### src/rtl/automata_report_pkg.sv
// -----------------------------------------------------------------------------
// automata_report_pkg
// Shared types and constants for the cluster-0 automata report collector.
//   - NUM_REPORTS / OFFSET_W : default report-vector and symbol-offset widths
//   - report_rec_t           : one captured record {offset, reports}
//   - collector_state_e      : stream-tracking FSM states
//   - report_slot_e          : per-automaton report slot order
//   - report_bit_index()     : (automaton, slot) -> report_vec bit position
// -----------------------------------------------------------------------------
package automata_report_pkg;

  localparam int unsigned NUM_AUTOMATA        = 7;
  localparam int unsigned SLOTS_PER_AUTOMATON = 4;
  localparam int          NUM_REPORTS         = 28;
  localparam int          OFFSET_W            = 32;

  typedef enum logic [1:0] {
    ST_IDLE,
    ST_ACTIVE,
    ST_DRAIN,
    ST_DONE
  } collector_state_e;

  // Slot order inside each automaton's group of four report wires.
  typedef enum logic [1:0] {
    SLOT_OUT_4,
    SLOT_OUT_6,
    SLOT_OUT_9,
    SLOT_OUT_11
  } report_slot_e;

  typedef struct packed {
    logic [OFFSET_W-1:0]    offset;
    logic [NUM_REPORTS-1:0] reports;
  } report_rec_t;

  function automatic int unsigned report_bit_index(input int unsigned  automaton,
                                                   input report_slot_e slot);
    return automaton * SLOTS_PER_AUTOMATON + {30'd0, slot};
  endfunction

endpackage

### src/rtl/automata_report_fifo.sv
// -----------------------------------------------------------------------------
// automata_report_fifo
// Synchronous first-word-fall-through FIFO. The head entry is visible on
// rdata_o whenever empty_o is low; pop_i consumes it at the next edge.
// A push into a full FIFO is taken only when a pop happens on the same edge.
// Ports:
//   clk_i, rst_i        : clock, asynchronous active-high reset
//   push_i, wdata_i     : write request and data
//   full_o              : no free entry
//   pop_i, rdata_o      : consume head entry, head entry data
//   empty_o             : no valid entry
//   count_o             : current occupancy (0..DEPTH)
// -----------------------------------------------------------------------------
module automata_report_fifo #(
  parameter int WIDTH = 60,
  parameter int DEPTH = 16   // power of two, >= 2
) (
  input  logic                     clk_i,
  input  logic                     rst_i,
  input  logic                     push_i,
  input  logic [WIDTH-1:0]         wdata_i,
  output logic                     full_o,
  input  logic                     pop_i,
  output logic [WIDTH-1:0]         rdata_o,
  output logic                     empty_o,
  output logic [$clog2(DEPTH):0]   count_o
);

  localparam int AW = $clog2(DEPTH);

  // Pointers carry one extra MSB so that equal low bits can mean either
  // empty (MSBs equal) or full (MSBs differ).
  logic [AW:0]      wr_ptr_q, rd_ptr_q;
  logic [WIDTH-1:0] mem_q [DEPTH];
  logic             do_push, do_pop;

  always_comb begin
    empty_o = (wr_ptr_q == rd_ptr_q);
    full_o  = (wr_ptr_q[AW] != rd_ptr_q[AW]) &&
              (wr_ptr_q[AW-1:0] == rd_ptr_q[AW-1:0]);
    count_o = wr_ptr_q - rd_ptr_q;
    do_pop  = pop_i & ~empty_o;
    do_push = push_i & (~full_o | do_pop);
    rdata_o = mem_q[rd_ptr_q[AW-1:0]];
  end

  always_ff @(posedge clk_i or posedge rst_i) begin
    if (rst_i) begin
      wr_ptr_q <= '0;
      rd_ptr_q <= '0;
    end else begin
      // NOTE: sequential state uses non-blocking assignments so every register
      // samples the pre-edge values, independent of statement order.
      if (do_push) wr_ptr_q <= wr_ptr_q + 1'b1;
      if (do_pop)  rd_ptr_q <= rd_ptr_q + 1'b1;
    end
  end

  // NOTE: the storage array has no reset; the pointers alone define which
  // entries are valid, and leaving it unreset lets it map onto plain RAM.
  always_ff @(posedge clk_i) begin
    if (do_push) mem_q[wr_ptr_q[AW-1:0]] <= wdata_i;
  end

endmodule

### src/rtl/automata_report_collector.sv
// -----------------------------------------------------------------------------
// automata_report_collector
// Records every symbol cycle on which the cluster-0 automata stage raises any
// report, buffers {symbol offset, report vector} records in a FWFT FIFO and
// drains them over a valid/ready stream. Tracks stream start/end and pulses
// done once the stream has ended and every record has drained.
// Ports:
//   clk, reset          : clock, asynchronous active-high reset
//   run                 : symbol valid, aligned with report_vec
//   stream_start        : pulse, new stream (clears offset/drop/overflow)
//   stream_end          : pulse, last symbol presented this cycle
//   report_vec          : report bits, index = automaton*4 + slot
//   out_valid/out_ready : record stream handshake
//   out_offset          : symbol offset of the head record
//   out_reports         : report bits of the head record
//   overflow            : sticky, a record was dropped this stream
//   drop_count          : number of dropped records, saturating
//   busy                : FSM not idle
//   done                : one-cycle pulse at end of stream with FIFO drained
// -----------------------------------------------------------------------------
module automata_report_collector
  import automata_report_pkg::*;
#(
  parameter int NUM_REPORTS = automata_report_pkg::NUM_REPORTS,
  parameter int OFFSET_W    = automata_report_pkg::OFFSET_W,
  parameter int DEPTH       = 16,   // power of two, >= 2
  parameter int DROP_W      = 16
) (
  input  logic                   clk,
  input  logic                   reset,
  input  logic                   run,
  input  logic                   stream_start,
  input  logic                   stream_end,
  input  logic [NUM_REPORTS-1:0] report_vec,
  output logic                   out_valid,
  input  logic                   out_ready,
  output logic [OFFSET_W-1:0]    out_offset,
  output logic [NUM_REPORTS-1:0] out_reports,
  output logic                   overflow,
  output logic [DROP_W-1:0]      drop_count,
  output logic                   busy,
  output logic                   done
);

  localparam int REC_W = OFFSET_W + NUM_REPORTS;
  localparam int CNT_W = $clog2(DEPTH) + 1;

  collector_state_e      state_q;
  logic                  busy_q, done_q;

  logic [OFFSET_W-1:0]   offset_q, offset_d;
  logic                  cap_valid_q, cap_valid_d;
  logic [REC_W-1:0]      cap_rec_q, cap_rec_d;
  logic                  overflow_q, overflow_d;
  logic [DROP_W-1:0]     drop_q, drop_d;

  logic                  symbols_live;
  logic [OFFSET_W-1:0]   rec_offset;
  logic                  fifo_push, fifo_pop, fifo_full, fifo_empty, drop_rec;
  logic [REC_W-1:0]      fifo_rdata;
  // Occupancy is kept for debug visibility; nothing in this block needs it.
  logic [CNT_W-1:0]      unused_fifo_count;

  // ---------------------------------------------------------------------------
  // Capture, offset and drop bookkeeping
  // ---------------------------------------------------------------------------
  always_comb begin
    // NOTE: every always_comb output gets a default first so that no path
    // leaves it unassigned, which would infer a latch.
    offset_d    = offset_q;
    overflow_d  = overflow_q;
    drop_d      = drop_q;

    // A stream_start cycle already belongs to the new stream, at offset 0.
    symbols_live = stream_start | (state_q == ST_ACTIVE);
    rec_offset   = stream_start ? '0 : offset_q;

    cap_valid_d = symbols_live & run & (|report_vec);
    cap_rec_d   = {rec_offset, report_vec};

    if (stream_start)              offset_d = {{(OFFSET_W-1){1'b0}}, run};
    else if (symbols_live && run)  offset_d = offset_q + 1'b1;

    // No bypass: an empty FIFO never pops, so a push into it is never returned
    // on the same edge.
    fifo_pop  = ~fifo_empty & out_ready;
    fifo_push = cap_valid_q & (~fifo_full | fifo_pop);
    drop_rec  = cap_valid_q & fifo_full & ~fifo_pop;

    // A new stream wins over a drop on the same edge: its counters start clean.
    if (stream_start) begin
      overflow_d = 1'b0;
      drop_d     = '0;
    end else if (drop_rec) begin
      overflow_d = 1'b1;
      if (!(&drop_q)) drop_d = drop_q + 1'b1;
    end
  end

  always_ff @(posedge clk or posedge reset) begin
    if (reset) begin
      offset_q    <= '0;
      cap_valid_q <= 1'b0;
      overflow_q  <= 1'b0;
      drop_q      <= '0;
    end else begin
      offset_q    <= offset_d;
      cap_valid_q <= cap_valid_d;
      overflow_q  <= overflow_d;
      drop_q      <= drop_d;
    end
  end

  // Record payload is qualified by cap_valid_q, so it needs no reset.
  always_ff @(posedge clk) begin
    cap_rec_q <= cap_rec_d;
  end

  // ---------------------------------------------------------------------------
  // Stream-tracking FSM with registered busy/done
  // ---------------------------------------------------------------------------
  always_ff @(posedge clk or posedge reset) begin
    if (reset) begin
      state_q <= ST_IDLE;
      busy_q  <= 1'b0;
      done_q  <= 1'b0;
    end else if (stream_start) begin
      state_q <= ST_ACTIVE;
      busy_q  <= 1'b1;
      done_q  <= 1'b0;
    end else begin
      unique case (state_q)
        ST_IDLE: begin
          busy_q <= 1'b0;
          done_q <= 1'b0;
        end
        ST_ACTIVE: begin
          if (stream_end) state_q <= ST_DRAIN;
          busy_q <= 1'b1;
          done_q <= 1'b0;
        end
        ST_DRAIN: begin
          // Wait for the capture register as well: a report on the
          // stream_end cycle is still on its way into the FIFO.
          if (!cap_valid_q && fifo_empty) begin
            state_q <= ST_DONE;
            done_q  <= 1'b1;
          end else begin
            done_q  <= 1'b0;
          end
          busy_q <= 1'b1;
        end
        ST_DONE: begin
          state_q <= ST_IDLE;
          busy_q  <= 1'b0;
          done_q  <= 1'b0;
        end
        default: begin
          state_q <= ST_IDLE;
          busy_q  <= 1'b0;
          done_q  <= 1'b0;
        end
      endcase
    end
  end

  // ---------------------------------------------------------------------------
  // Record FIFO
  // ---------------------------------------------------------------------------
  automata_report_fifo #(
    .WIDTH (REC_W),
    .DEPTH (DEPTH)
  ) u_fifo (
    .clk_i   (clk),
    .rst_i   (reset),
    .push_i  (fifo_push),
    .wdata_i (cap_rec_q),
    .full_o  (fifo_full),
    .pop_i   (fifo_pop),
    .rdata_o (fifo_rdata),
    .empty_o (fifo_empty),
    .count_o (unused_fifo_count)
  );

  // Payload is forced to zero while empty so stale RAM never reaches the port.
  always_comb begin
    out_valid   = ~fifo_empty;
    out_offset  = fifo_empty ? '0 : fifo_rdata[REC_W-1:NUM_REPORTS];
    out_reports = fifo_empty ? '0 : fifo_rdata[NUM_REPORTS-1:0];
    overflow    = overflow_q;
    drop_count  = drop_q;
    busy        = busy_q;
    done        = done_q;
  end

endmodule

### config.mk
export PLATFORM = ihp-sg13g2
export DESIGN_NAME = automata_report_collector
export DESIGN_NICKNAME = d
export VERILOG_FILES = /design/src/rtl/automata_report_pkg.sv /design/src/rtl/automata_report_fifo.sv /design/src/rtl/automata_report_collector.sv
export SDC_FILE = /design/constraint.sdc
export NUM_CORES = 1
export LEC_CHECK = 0
export BUFFER_PORTS_ARGS = -buffer_cell sg13g2_buf_1
export CORE_MARGIN = 20
export CORE_UTILIZATION = 45
export CTS_BUF_LIST = sg13g2_buf_2
export CTS_CLUSTER_DIAMETER = 40
export DETAILED_ROUTE_END_ITERATION = 12
export GPL_ROUTABILITY_DRIVEN = 0
export SYNTH_ARGS = -nofsm -noshare
export SYNTH_HDL_FRONTEND = slang
export SYNTH_SLANG_ARGS = --single-unit
### constraint.sdc
create_clock -name clk -period 2.02 [get_ports clk]
set_clock_uncertainty 0.05 [all_clocks]
set_input_delay 0.404 -clock clk [delete_from_list [all_inputs] [get_ports clk]]
set_output_delay 0.404 -clock clk [all_outputs]
set_load 0.01 [all_outputs]
==> metrics.md, run 1 <==
| Metric | Value |
|---|---|
| Run status | `finished with violations` |
| Violated checks | `fanout limit, setup timing` |
| Largest net degree at the start of global routing | `17` |
| Initial antenna violation count | `1` |
| Area fraction of the dominant cell type after synthesis | `0.570` |
| HPWL reported at the end of detailed placement | `132000 um` |
| Number of placed instances, taps included | `between 5000 and 6000` |
| Average cell area after synthesis | `approximately 25 um2` |
| Most frequently used flop master after synthesis | `dfrbpq_1` |
| Placed Area | `about 0.10 mm2` |
| WP data required | `around 2.6 ns` |
| F_max | `about 0.36 GHz` |
| CP Capture Type | `register` |
| Row count | `around 120` |
| Wire length of the first global-routing pass | `about 270000 um` |
| Worst hold path depth | `4` |
| Source-to-sink clock delay at the later pin of the worst-skew pair | `around 0.8 ns` |
| Max-fanout violation count | `1` |
| Signal arrival time at the worst endpoint | `roughly 3.4 ns` |
| Proportion of layout cells with a drive suffix above 1 | `0.166` |
| Start of the worst register-to-register path | `u_fifo.rd_ptr_q[0]$_DFFE_PP0P_` |
| Worst-path clk slew | `about 0.080 ns` |
| Number of distinct library cells after synthesis | `40` |
| Number of buffers added by the clock tree synthesis step | `between 200 and 300` |
| Final hold vios | `0` |
| Fin worst setup slack | `-0.784 ns` |
| Startpoint type of the worst setup path | `register` |
| Worst hold path endpoint | `drop_count[15]$_DFFE_PP0P_` |
| Final design area excluding fillers | `0.111 mm2` |
| Port Buffers | `around 110` |
| Die extent in y | `495 um` |
| Area leader, netlist | `dfrbpq_1` |
| # clock sinks | `1084` |
| Number of nets in the final layout | `5526` |
| Kind of path behind the tightest hold check | `in2reg` |
| Total power density per cell area | `627 mW/mm2` |
| Worst voltage drop across the vdd grid | `~11000 uV` |
| Number of DRC markers in iteration 0 | `around 1400` |
| Die outline area | `0.245 mm2` |
| Count of warnings emitted by yosys | `1` |
| Pre-CTS setup slack | `-0.269 ns` |
| Number of standard cells in the layout, taps in and fillers out | `roughly 5700` |
| Worst Path Max Fanout | `7` |
| Growth of design area from synthesis to finish | `18.8%` |
| Final routed wirelength across all metal layers | `between 150000 and 200000 um` |
| Post-route minimum period | `2.80 ns` |
| Number of tap cells inserted | `0` |
| Max-cap violations | `0` |
| LEAKAGE | `approximately 6.6 uW` |
| Count of nets left with antenna violations after detail routing | `0` |
| Slew at the pin closest to its max-slew limit | `0.393 ns` |
| Final cycle utilization of the critical path | `1.39` |
| Logic depth of the worst register-to-register path | `23` |
| Area of the core | `a little over 0.2 mm2` |
| H-tree level count | `5` |
| Buffer cell driving the clock tree root | `buf_2` |
| Terminus of the critical flop-to-flop path | `u_fifo.mem_q[6][26]$_DFFE_PP_` |
| Avg WL per Cell | `roughly 32 um` |
| CTS tree | `built` |
| Metal3 Wirelength | `between 80000 and 90000 um` |
| Total track usage | `0.0943` |
| Final setup violating endpoints | `1043` |
| Synthesized flop and latch total | `between 1000 and 1500` |
| Part of the Yosys area used for sequential elements | `0.570` |
| Number of vias per cell | `5.74` |
| DRC violation count after routing | `0` |
| Reg-to-reg setup timing slack | `-0.78 ns` |
| Worst hold slack after final layout | `0.190 ns` |
| Post-Synthesis Cell Area | `slightly above 0.09 mm2` |
| Max-slew violation total from the final report | `0` |
| Startpoint-to-endpoint class of the critical path | `reg2reg` |
| Vias in the first global route | `approximately 35000` |
| Starting utilization of the core area | `0.456` |
| Slew Limit Headroom | `0.843` |
| Number of standard cells after synthesis | `approximately 3700` |
| Launch point of the worst hold path | `stream_start` |
| Initial DRT Pass Iterations | `5` |
| Via count | `approximately 33000` |
| Clock tree buffer depth | `4` |
| Metal2 routed wirelength after detailed routing | `~94000 um` |
| Setup repair after global routing missed its margin | `yes` |
| Residual overflow from global routing | `0` |
| Horizontal die dimension | `roughly 490 um` |
| Leading cell types by total area after synthesis | `dfrbpq_1 (57%), mux2_1 (20%), mux4_1 (4.9%), o21ai_1 (3.0%), buf_16 (2.1%)` |
| I/O pin cnt | `114` |
| Filler cell count | `about 11000` |
| Amount of wire on Metal4 after detailed routing | `around 2900 um` |
## repair_timing
| action | CTS | global route |
|---|---|---|
| setup endpoints to repair | 78 | 1043 |
| resized for setup | 423 | 137 |
| setup buffers | 63 | 40 |
| hold endpoints to repair | 66 | 1 |
| pin swaps | 162 | 78 |
| hold buffers | 61 | 1 |
## synth_stat cells (6+ instances only)
master and n:
buf_2 97, or3_1 10, buf_1 196, and4_1 8, o21ai_1 310, mux2_1 1007
and2_1 10, nor4_2 7, buf_8 78, buf_16 44, nand3_1 25, a22oi_1 67
nor2_1 51, nor3_1 46, buf_4 23, xor2_1 6, nand2_1 37, a221oi_1 82
a21oi_1 86, dfrbpq_1 1084, nand2b_1 218, and3_2 7, mux4_1 120, nand4_1 13
nand3b_1 6, inv_1 21, nor2b_1 34, nor4_1 11, xnor2_1 23
## power breakdown
| group | total (uW) | switching [uW] | internal, uW |
|---|---|---|---|
| Clock | 9320 | 6030 | 3290 |
| Combinational | 23600 | 10500 | 13100 |
| Sequential | 36500 | 1600 | 34900 |
| Total | 69400 | 18100 | 51300 |
## routing by layer
layer | part of all wire | track usage
Metal4 | 0.016 | 0.00117
Metal2 | 0.52 | 0.217
Metal3 | 0.47 | 0.164
Metal5 | 0.000027 | 0
## critical path: stages (launching register included)
cell	delay, ns
dfrbpq_2	0.23
buf_2	0.11
xnor2_1	0.12
buf_1	0.09
buf_1	0.06
buf_1	0.06
buf_1	0.07
buf_1	0.07
buf_1	0.07
buf_1	0.08
buf_1	0.08
buf_1	0.07
buf_1	0.07
buf_1	0.07
buf_1	0.07
buf_1	0.08
buf_1	0.09
and2_2	0.14
a21oi_2	0.14
buf_1	0.12
and3_2	0.25
buf_8	0.15
buf_4	0.14
mux2_1	0.17
## cells by family after synthesis
group	share of synthesized area
AND/OR/NAND/NOR	0.0494
other	0.0000779
AO/OA/AOI/OAI	0.0597
buffers and inverters	0.0709
multiplexers	0.245
flip-flops	0.570
XOR/XNOR	0.00452
## worst max path at each step
stage                              startpoint                             to  slack (ns)  cells after the start
2_1_floorplan                           reset                 busy$_DFF_PP0_        0.24                      1
3_3_place_gp   u_fifo.rd_ptr_q[0]$_DFFE_PP0P_                 out_offset[18]       -0.22                      8
3_5_place_dp   u_fifo.rd_ptr_q[0]$_DFFE_PP0P_                 out_offset[18]       -0.27                      8
4_1_cts        u_fifo.rd_ptr_q[0]$_DFFE_PP0P_                 out_offset[18]       -0.84                      9
5_1_grt        u_fifo.rd_ptr_q[0]$_DFFE_PP0P_                 out_offset[18]       -1.06                      9
6_report       u_fifo.rd_ptr_q[0]$_DFFE_PP0P_  u_fifo.mem_q[6][26]$_DFFE_PP_       -0.78                     23
## metrics by stage
| stage | total power, uW | util | TNS (ns) |
|---|---|---|---|
| final | 69400 | 0.541 | -648.78 |
| after global routing | 72300 | 0.541 | -764.54 |
| after CTS | 68800 | 0.536 | -504.10 |
| after detailed placement | 56500 | 0.494 | -0.844 |
| after global placement | 56300 | 0.494 | -0.737 |
| after floorplan | 50300 | - | 0 |
## state kept, by name (all words and copies together), names as in the netlist
signal,cells
busy,1
cap_rec_q,60
u_fifo.mem_q,960
state_q,2
offset_q,32
overflow,1
u_fifo.wr_ptr_q,5
done,1
u_fifo.rd_ptr_q,5
drop_count,16
cap_valid_q,1
## layout by cell type (no fill, tap or decap), types with 86 or more instances in the layout
cell,instances
buf_2,450
dfrbpq_1,1081
inv_4,86
o21ai_1,310
tiehi,1020
mux4_1,120
nand2b_1,218
buf_8,153
buf_1,379
mux2_1,1007
## layout make-up
class	count	area, um2	share of cell area
Inverter	23	132	0.00120
Tie cell	1020	7400	0.0669
Multi-Input combinational cell	2198	33700	0.305
Sequential cell	1084	53100	0.480
Clock inverter	176	1530	0.0139
Timing Repair Buffer	893	12300	0.111
Clock buffer	273	2480	0.0224
Antenna cell	1	5.44	0.0000492
(Power assumes the default switching activity.)
==> run 2: changes to the inputs <==
CORE_MARGIN = default   (was 20)
==> metrics.md, run 2 (synthesis results as in run 1) <==
| Metric | Value |
|---|---|
| Max-slew violation total from the final report | `0` |
| Port Buffers | `around 110` |
| I/O pin cnt | `approximately 110` |
| Count of nets left with antenna violations after detail routing | `0` |
| Slew at the pin closest to its max-slew limit | `0.435 ns` |
| Largest delay contributor family on the critical path | `compound AO/OA/AOI/OAI gates` |
| Clock tree buffer depth | `4` |
| Starting utilization of the core area | `0.456` |
| Int Pwr | `~51000 uW` |
| Kind of path behind the tightest hold check | `reg2reg` |
| Proportion of layout cells with a drive suffix above 1 | `0.163` |
| Share of power burned in registers | `0.531` |
| Worst voltage drop across the vdd grid | `~13000 uV` |
| Multi-input combinational cell area | `approximately 0.034 mm2` |
| Vias in the first global route | `roughly 35000` |
| Die extent in y | `roughly 490 um` |
| H-tree level count | `5` |
| Flip-flop count of the largest register, all copies and words added | `960` |
| Number of tap cells inserted | `0` |
| Combinational power share | `0.333` |
| Growth of design area from synthesis to finish | `17.5%` |
| Top library cells by usage in the layout, fill and taps aside | `dfrbpq_1 (1080), tiehi (1020), mux2_1 (1007)` |
| Horizontal die dimension | `between 400 and 500 um` |
| Metal3 Wirelength | `between 80000 and 90000 um` |
| Total power density per cell area | `around 630 mW/mm2` |
| Violated checks | `fanout limit, setup timing` |
| Number of buffers added by the clock tree synthesis step | `roughly 270` |
| Portion of total power attributed to the clock network | `0.137` |
| Largest net degree at the start of global routing | `17` |
| Number of vias per cell | `approximately 5.8` |
| Slew Limit Headroom | `0.827` |
| Buffer cell driving the clock tree root | `buf_2` |
| Sequence of cells on the critical path | `buf_1 -> buf_8 -> buf_16 -> buf_16 -> nand2b_1 -> o21ai_1 -> a221oi_1 -> o21ai_1 -> a221oi_1 -> buf_2` |
| Startpoint type of the worst setup path | `register` |
| Final core utilization | `0.535` |
| Post-route minimum period | `around 2.7 ns` |
| Sum of negative setup slack | `-36.21 ns` |
| Worst-path clk slew | `~0.07 ns` |
| Worst Path Max Fanout | `8` |
| Slowest stage delay, CP | `0.35 ns` |
| Initial antenna violation count | `1` |
| HPWL reported at the end of detailed placement | `between 100000 and 150000 um` |
| Number of DRC markers in iteration 0 | `~1400` |
| Most frequent standard cell in the layout excluding fill and tap cells | `dfrbpq_1` |
| Initial DRT Pass Iterations | `5` |
| Filler cell count | `10700` |
| Pre-CTS setup slack | `-0.101 ns` |
| CP max stage cell | `a221oi_1` |
| Sequential standard cell area | `between 0.05 and 0.06 mm2` |
| Combined buffer and inverter count along the critical path | `5` |
| Uppermost layer routed | `Metal5` |
| Reported net switching power | `17900 uW` |
| Worst hold slack after final layout | `0.239 ns` |
| Number of nets in the final layout | `about 5500` |
| LEAKAGE | `between 6 and 7 uW` |
| Row count | `119` |
| Total track usage | `0.0964` |
| Avg WL per Cell | `roughly 33 um` |
| # clock sinks | `between 1000 and 1500` |
| Startpoint-to-endpoint class of the critical path | `reg2out` |
| Run status | `finished with violations` |
| F_max | `roughly 0.37 GHz` |
| Max-cap violations | `0` |
| Max-fanout violation count | `1` |
| Final setup violating endpoints | `~60` |
| CTS tree | `built` |
| Area of the core | `just over 0.2 mm2` |
| Final design area excluding fillers | `0.109 mm2` |
| Source-to-sink clock delay at the later pin of the worst-skew pair | `0.80 ns` |
| Fin worst setup slack | `-0.714 ns` |
| Amount of wire on Metal4 after detailed routing | `between 3000 and 4000 um` |
| Signal arrival time at the worst endpoint | `roughly 2.3 ns` |
| Die outline area | `between 0.2 and 0.25 mm2` |
| Via count | `roughly 33000` |
| CP Capture Type | `primary output` |
| DRC violation count after routing | `0` |
| Placed Area | `~0.10 mm2` |
| Final cycle utilization of the critical path | `1.35` |
| Wire length of the first global-routing pass | `271000 um` |
| Setup repair after global routing missed its margin | `yes` |
| Final hold vios | `0` |
| Metal2 routed wirelength after detailed routing | `92800 um` |
| Net switching share of the total power | `0.260` |
| WP data required | `approximately 1.6 ns` |
| Final routed wirelength across all metal layers | `about 180000 um` |
| Residual overflow from global routing | `0` |
run 2: cell types whose count changed in the layout (fill, tap and decap cells not counted), sizes merged:
cell / change
buf: -31
inv: -7
antennanp: +2
run 2: metal layers:
metal	GRT usage	up-vias
Metal5	0	-
Metal3	0.169	484
Metal4	0.000634	6
Metal1	-	17000
Metal2	0.220	15100
run 2: worst paths after layout:
path / cells past startpoint / to / startpoint / slack (ns)
max in group asynchronous: 5 / offset_q[4]$_DFFE_PP0P_ / reset / 1.12
min reg2reg: 1 / cap_rec_q[56]$_SDFF_PP0_ / offset_q[28]$_DFFE_PP0P_ / 0.24
max reg2reg: 8 / drop_count[4]$_DFFE_PP0P_ / u_fifo.rd_ptr_q[1]$_DFFE_PP0P_ / 0.08
max: 10 / out_reports[15] / u_fifo.rd_ptr_q[0]$_DFFE_PP0P_ / -0.71
min in group asynchronous: 3 / offset_q[26]$_DFFE_PP0P_ / reset / 0.27
min: 1 / cap_rec_q[56]$_SDFF_PP0_ / offset_q[28]$_DFFE_PP0P_ / 0.24
run 2: power by group through the flow:
stage / logic [uW] / registers [uW] / clock network (uW)
after floorplan: 13900 / 36400 / 0
after global placement: 19500 / 37100 / 0
after detailed placement: 19600 / 37100 / 0
after CTS: 22400 / 36500 / 9350
after global routing: 24600 / 36800 / 10300
final: 22900 / 36500 / 9390
run 2: cell type report:
cell class	instances	area share
Antenna cell	3	0.000149
Sequential cell	1084	0.485
Clock inverter	169	0.0141
Tie cell	1020	0.0676
Inverter	23	0.00121
Clock buffer	273	0.0226
Timing Repair Buffer	862	0.101
Multi-Input combinational cell	2198	0.308
run 2: worst reg2reg max path: cells and delay by family (launching register included):
kind | cells | stage delay, ns
xor+xnor | 1 | 0.10
buf+inv | 3 | 0.45
flops | 1 | 0.25
mux | 1 | 0.19
simple gates | 3 | 0.81
run 2: repair_timing:
action,4_1_cts,5_1_grt
setup buffers,53,15
pin swaps,133,71
endpoints found under the setup margin,61,61
resized for setup,308,51
hold buffers,57,5
endpoints found under the hold margin,58,5
run 2: through the flow:
| stage | cells | total power [uW] |
|---|---|---|
| after global placement | 5067 | 56600 |
| after CTS | 5614 | 68300 |
| final | 5632 | 68800 |
| after detailed placement | 5067 | 56700 |
| after floorplan | 4763 | 50300 |
| after global routing | 5629 | 71700 |
==> run 3: changes to the inputs <==
MAX_ROUTING_LAYER = Metal4   (was default)
REMOVE_ABC_BUFFERS = 1   (was default)
==> metrics.md, run 3 (synthesis results as in run 1) <==
| Metric | Value |
|---|---|
| Row count | `approximately 120` |
| Final cycle utilization of the critical path | `1.32` |
| Post-route minimum period | `approximately 2.7 ns` |
| Number of tap cells inserted | `0` |
| Growth of design area from synthesis to finish | `19.2%` |
| Reg-to-reg setup timing slack | `approximately 0.11 ns` |
| F_max | `between 0.3 and 0.4 GHz` |
| Max-cap violations | `0` |
| Final routed wirelength across all metal layers | `~180000 um` |
| Flip-flop count of the largest register, all copies and words added | `960` |
| Most frequent standard cell in the layout excluding fill and tap cells | `dfrbpq_1` |
| Total track usage | `0.133` |
| Port Buffers | `around 110` |
| Start of the worst register-to-register path | `u_fifo.rd_ptr_q[1]$_DFFE_PP0P_` |
| Max-fanout violation count | `1` |
| Number of nets in the final layout | `5535` |
| Via count | `~33000` |
| Worst Path Max Fanout | `8` |
| Pre-CTS setup slack | `-0.00377 ns` |
| Final setup violating endpoints | `between 60 and 70` |
| Net switching share of the total power | `0.259` |
| Metal4 capacity usage during global routing | `0.000566` |
| Top library cells by usage in the layout, fill and taps aside | `dfrbpq_1 (1078), tiehi (1020), mux2_1 (1006)` |
| Share of power burned in registers | `0.522` |
| Final core utilization | `0.543` |
| Critical Path Sink | `out_reports[23]` |
| DRC violation count after routing | `0` |
| Slew Limit Headroom | `0.849` |
| Terminus of the critical flop-to-flop path | `u_fifo.mem_q[10][22]$_DFFE_PP_` |
| Metal3 track demand over resource | `0.170` |
| Horizontal die dimension | `between 400 and 500 um` |
| Starting utilization of the core area | `0.456` |
| Final hold vios | `0` |
| Reported net switching power | `approximately 18000 uW` |
| I/O pin cnt | `114` |
| Buffer cell driving the clock tree root | `buf_2` |
| Wire length of the first global-routing pass | `~270000 um` |
| Largest net degree at the start of global routing | `17` |
| # clock sinks | `1084` |
| Combinational power share | `0.343` |
| Max-slew violation total from the final report | `0` |
| Inserted Diodes | `0` |
| Worst voltage drop across the vdd grid | `about 13000 uV` |
| Vias in the first global route | `~35000` |
| Avg WL per Cell | `32.4 um` |
| Violated checks | `fanout limit, setup timing` |
| Startpoint type of the worst setup path | `register` |
| Die outline area | `~0.24 mm2` |
| Initial DRT Pass Iterations | `5` |
| Routing layer with the top usage in global route | `Metal2` |
| Int Pwr | `around 52000 uW` |
| CP Capture Type | `primary output` |
| HPWL reported at the end of detailed placement | `roughly 130000 um` |
| Fin worst setup slack | `-0.650 ns` |
| H-tree level count | `5` |
| Signal arrival time at the worst endpoint | `approximately 2.2 ns` |
| Residual overflow from global routing | `0` |
| Run status | `finished with violations` |
| Clock tree buffer depth | `4` |
| Initial antenna violation count | `2` |
| Filler cell count | `approximately 11000` |
| Proportion of layout cells with a drive suffix above 1 | `0.172` |
| Total power density per cell area | `roughly 630 mW/mm2` |
| Area of the core | `0.204 mm2` |
| Count of nets left with antenna violations after detail routing | `0` |
| Portion of total power attributed to the clock network | `0.134` |
| WP data required | `between 1.5 and 2 ns` |
| Startpoint-to-endpoint class of the critical path | `reg2out` |
| Slew at the pin closest to its max-slew limit | `about 0.38 ns` |
| Worst-path clk slew | `around 0.080 ns` |
| Number of DRC markers in iteration 0 | `1694` |
| LEAKAGE | `around 6.6 uW` |
| Start point of the critical path | `u_fifo.rd_ptr_q[0]$_DFFE_PP0P_` |
| Number of buffers added by the clock tree synthesis step | `270` |
| Global Route Metal2 Usage | `0.220` |
| Source-to-sink clock delay at the later pin of the worst-skew pair | `0.83 ns` |
| Sum of negative setup slack | `-33.34 ns` |
| Setup repair after global routing missed its margin | `yes` |
| Logic depth of the worst register-to-register path | `11` |
| Kind of path behind the tightest hold check | `in2reg` |
| CTS tree | `built` |
| Die extent in y | `around 500 um` |
| Number of vias per cell | `roughly 5.8` |
[run 3: cell types whose count changed in the layout (fill, tap and decap cells not counted), moves of 3 or more]
cell       change
buf_16        +30
a21oi_1       -12
a21oi_2       +12
buf_2         +11
inv_2          +6
antennanp      -3
[run 3: power groups by stage]
stage               sequential [uW]  clock (uW)  combinational [uW]
detailed placement            37100           0               19400
floorplan                     37200           0               11600
CTS                           36500        9350               22800
global route                  36800       10300               25700
finish                        36500        9400               24000
global placement              37100           0               19300
[run 3: per-stage QoR]
step / std cells / power, uW / hold slack, ns / area [um2]
2_1_floorplan: 4325 / 48800 / 0.214 / 94100
3_3_place_gp: 5062 / 56300 / 0.231 / 101000
3_5_place_dp: 5062 / 56600 / 0.236 / 101000
4_1_cts: 5630 / 68700 / 0.0464 / 110000
5_1_grt: 5677 / 72900 / 0.0509 / 111000
6_report: 5677 / 69900 / 0.232 / 111000
[run 3: layout make-up]
type	instances	area [um2]	area share
clock buffers	273	2480	0.0223
repair buffers	904	12600	0.113
clock inverters	175	1550	0.0140
flip-flops and latches	1084	53100	0.478
inverters	23	169	0.00152
multi-input cells	2198	33800	0.304
tie cells	1020	7400	0.0667
[run 3: how the worst min path moves through the flow]
stage | from | endpoint | slack (ns) | cells past startpoint
2_1_floorplan | offset_q[31]$_DFFE_PP0P_ | cap_rec_q[59]$_SDFF_PP0_ | 0.21 | 1
3_3_place_gp | u_fifo.wr_ptr_q[4]$_DFFE_PP0P_ | u_fifo.wr_ptr_q[4]$_DFFE_PP0P_ | 0.23 | 1
3_5_place_dp | u_fifo.wr_ptr_q[4]$_DFFE_PP0P_ | u_fifo.wr_ptr_q[4]$_DFFE_PP0P_ | 0.24 | 1
4_1_cts | stream_end | state_q[1]$_DFFE_PP0P_ | 0.05 | 4
5_1_grt | report_vec[5] | cap_rec_q[5]$_DFF_P_ | 0.05 | 2
6_report | report_vec[5] | cap_rec_q[5]$_DFF_P_ | 0.23 | 2
[run 3: timing repair]
item                                   4_1_cts  5_1_grt
gates resized for setup                    415      123
setup buffers                               63       63
hold buffers                                59        2
pin swaps                                  166      120
endpoints found under the hold margin       69        2
setup endpoints to repair                   61     1043
[run 3: critical path, stage by stage, from the launching register on]
cell and delay [ns]:
dfrbpq_2 0.25, buf_16 0.11, buf_16 0.08, buf_16 0.08
buf_16 0.07, mux2_2 0.20, o21ai_1 0.20, a21oi_2 0.07
a22oi_1 0.11, a21oi_2 0.10, buf_2 0.10
[run 3: metal layers]
layer   part of all wire  vias to the layer above  routed length [um]
Metal5                 0                        -                   0
Metal2              0.51                    15300               93000
Metal1                 -                    17100                   -
Metal3              0.48                      460               87900
Metal4             0.017                        0                3070
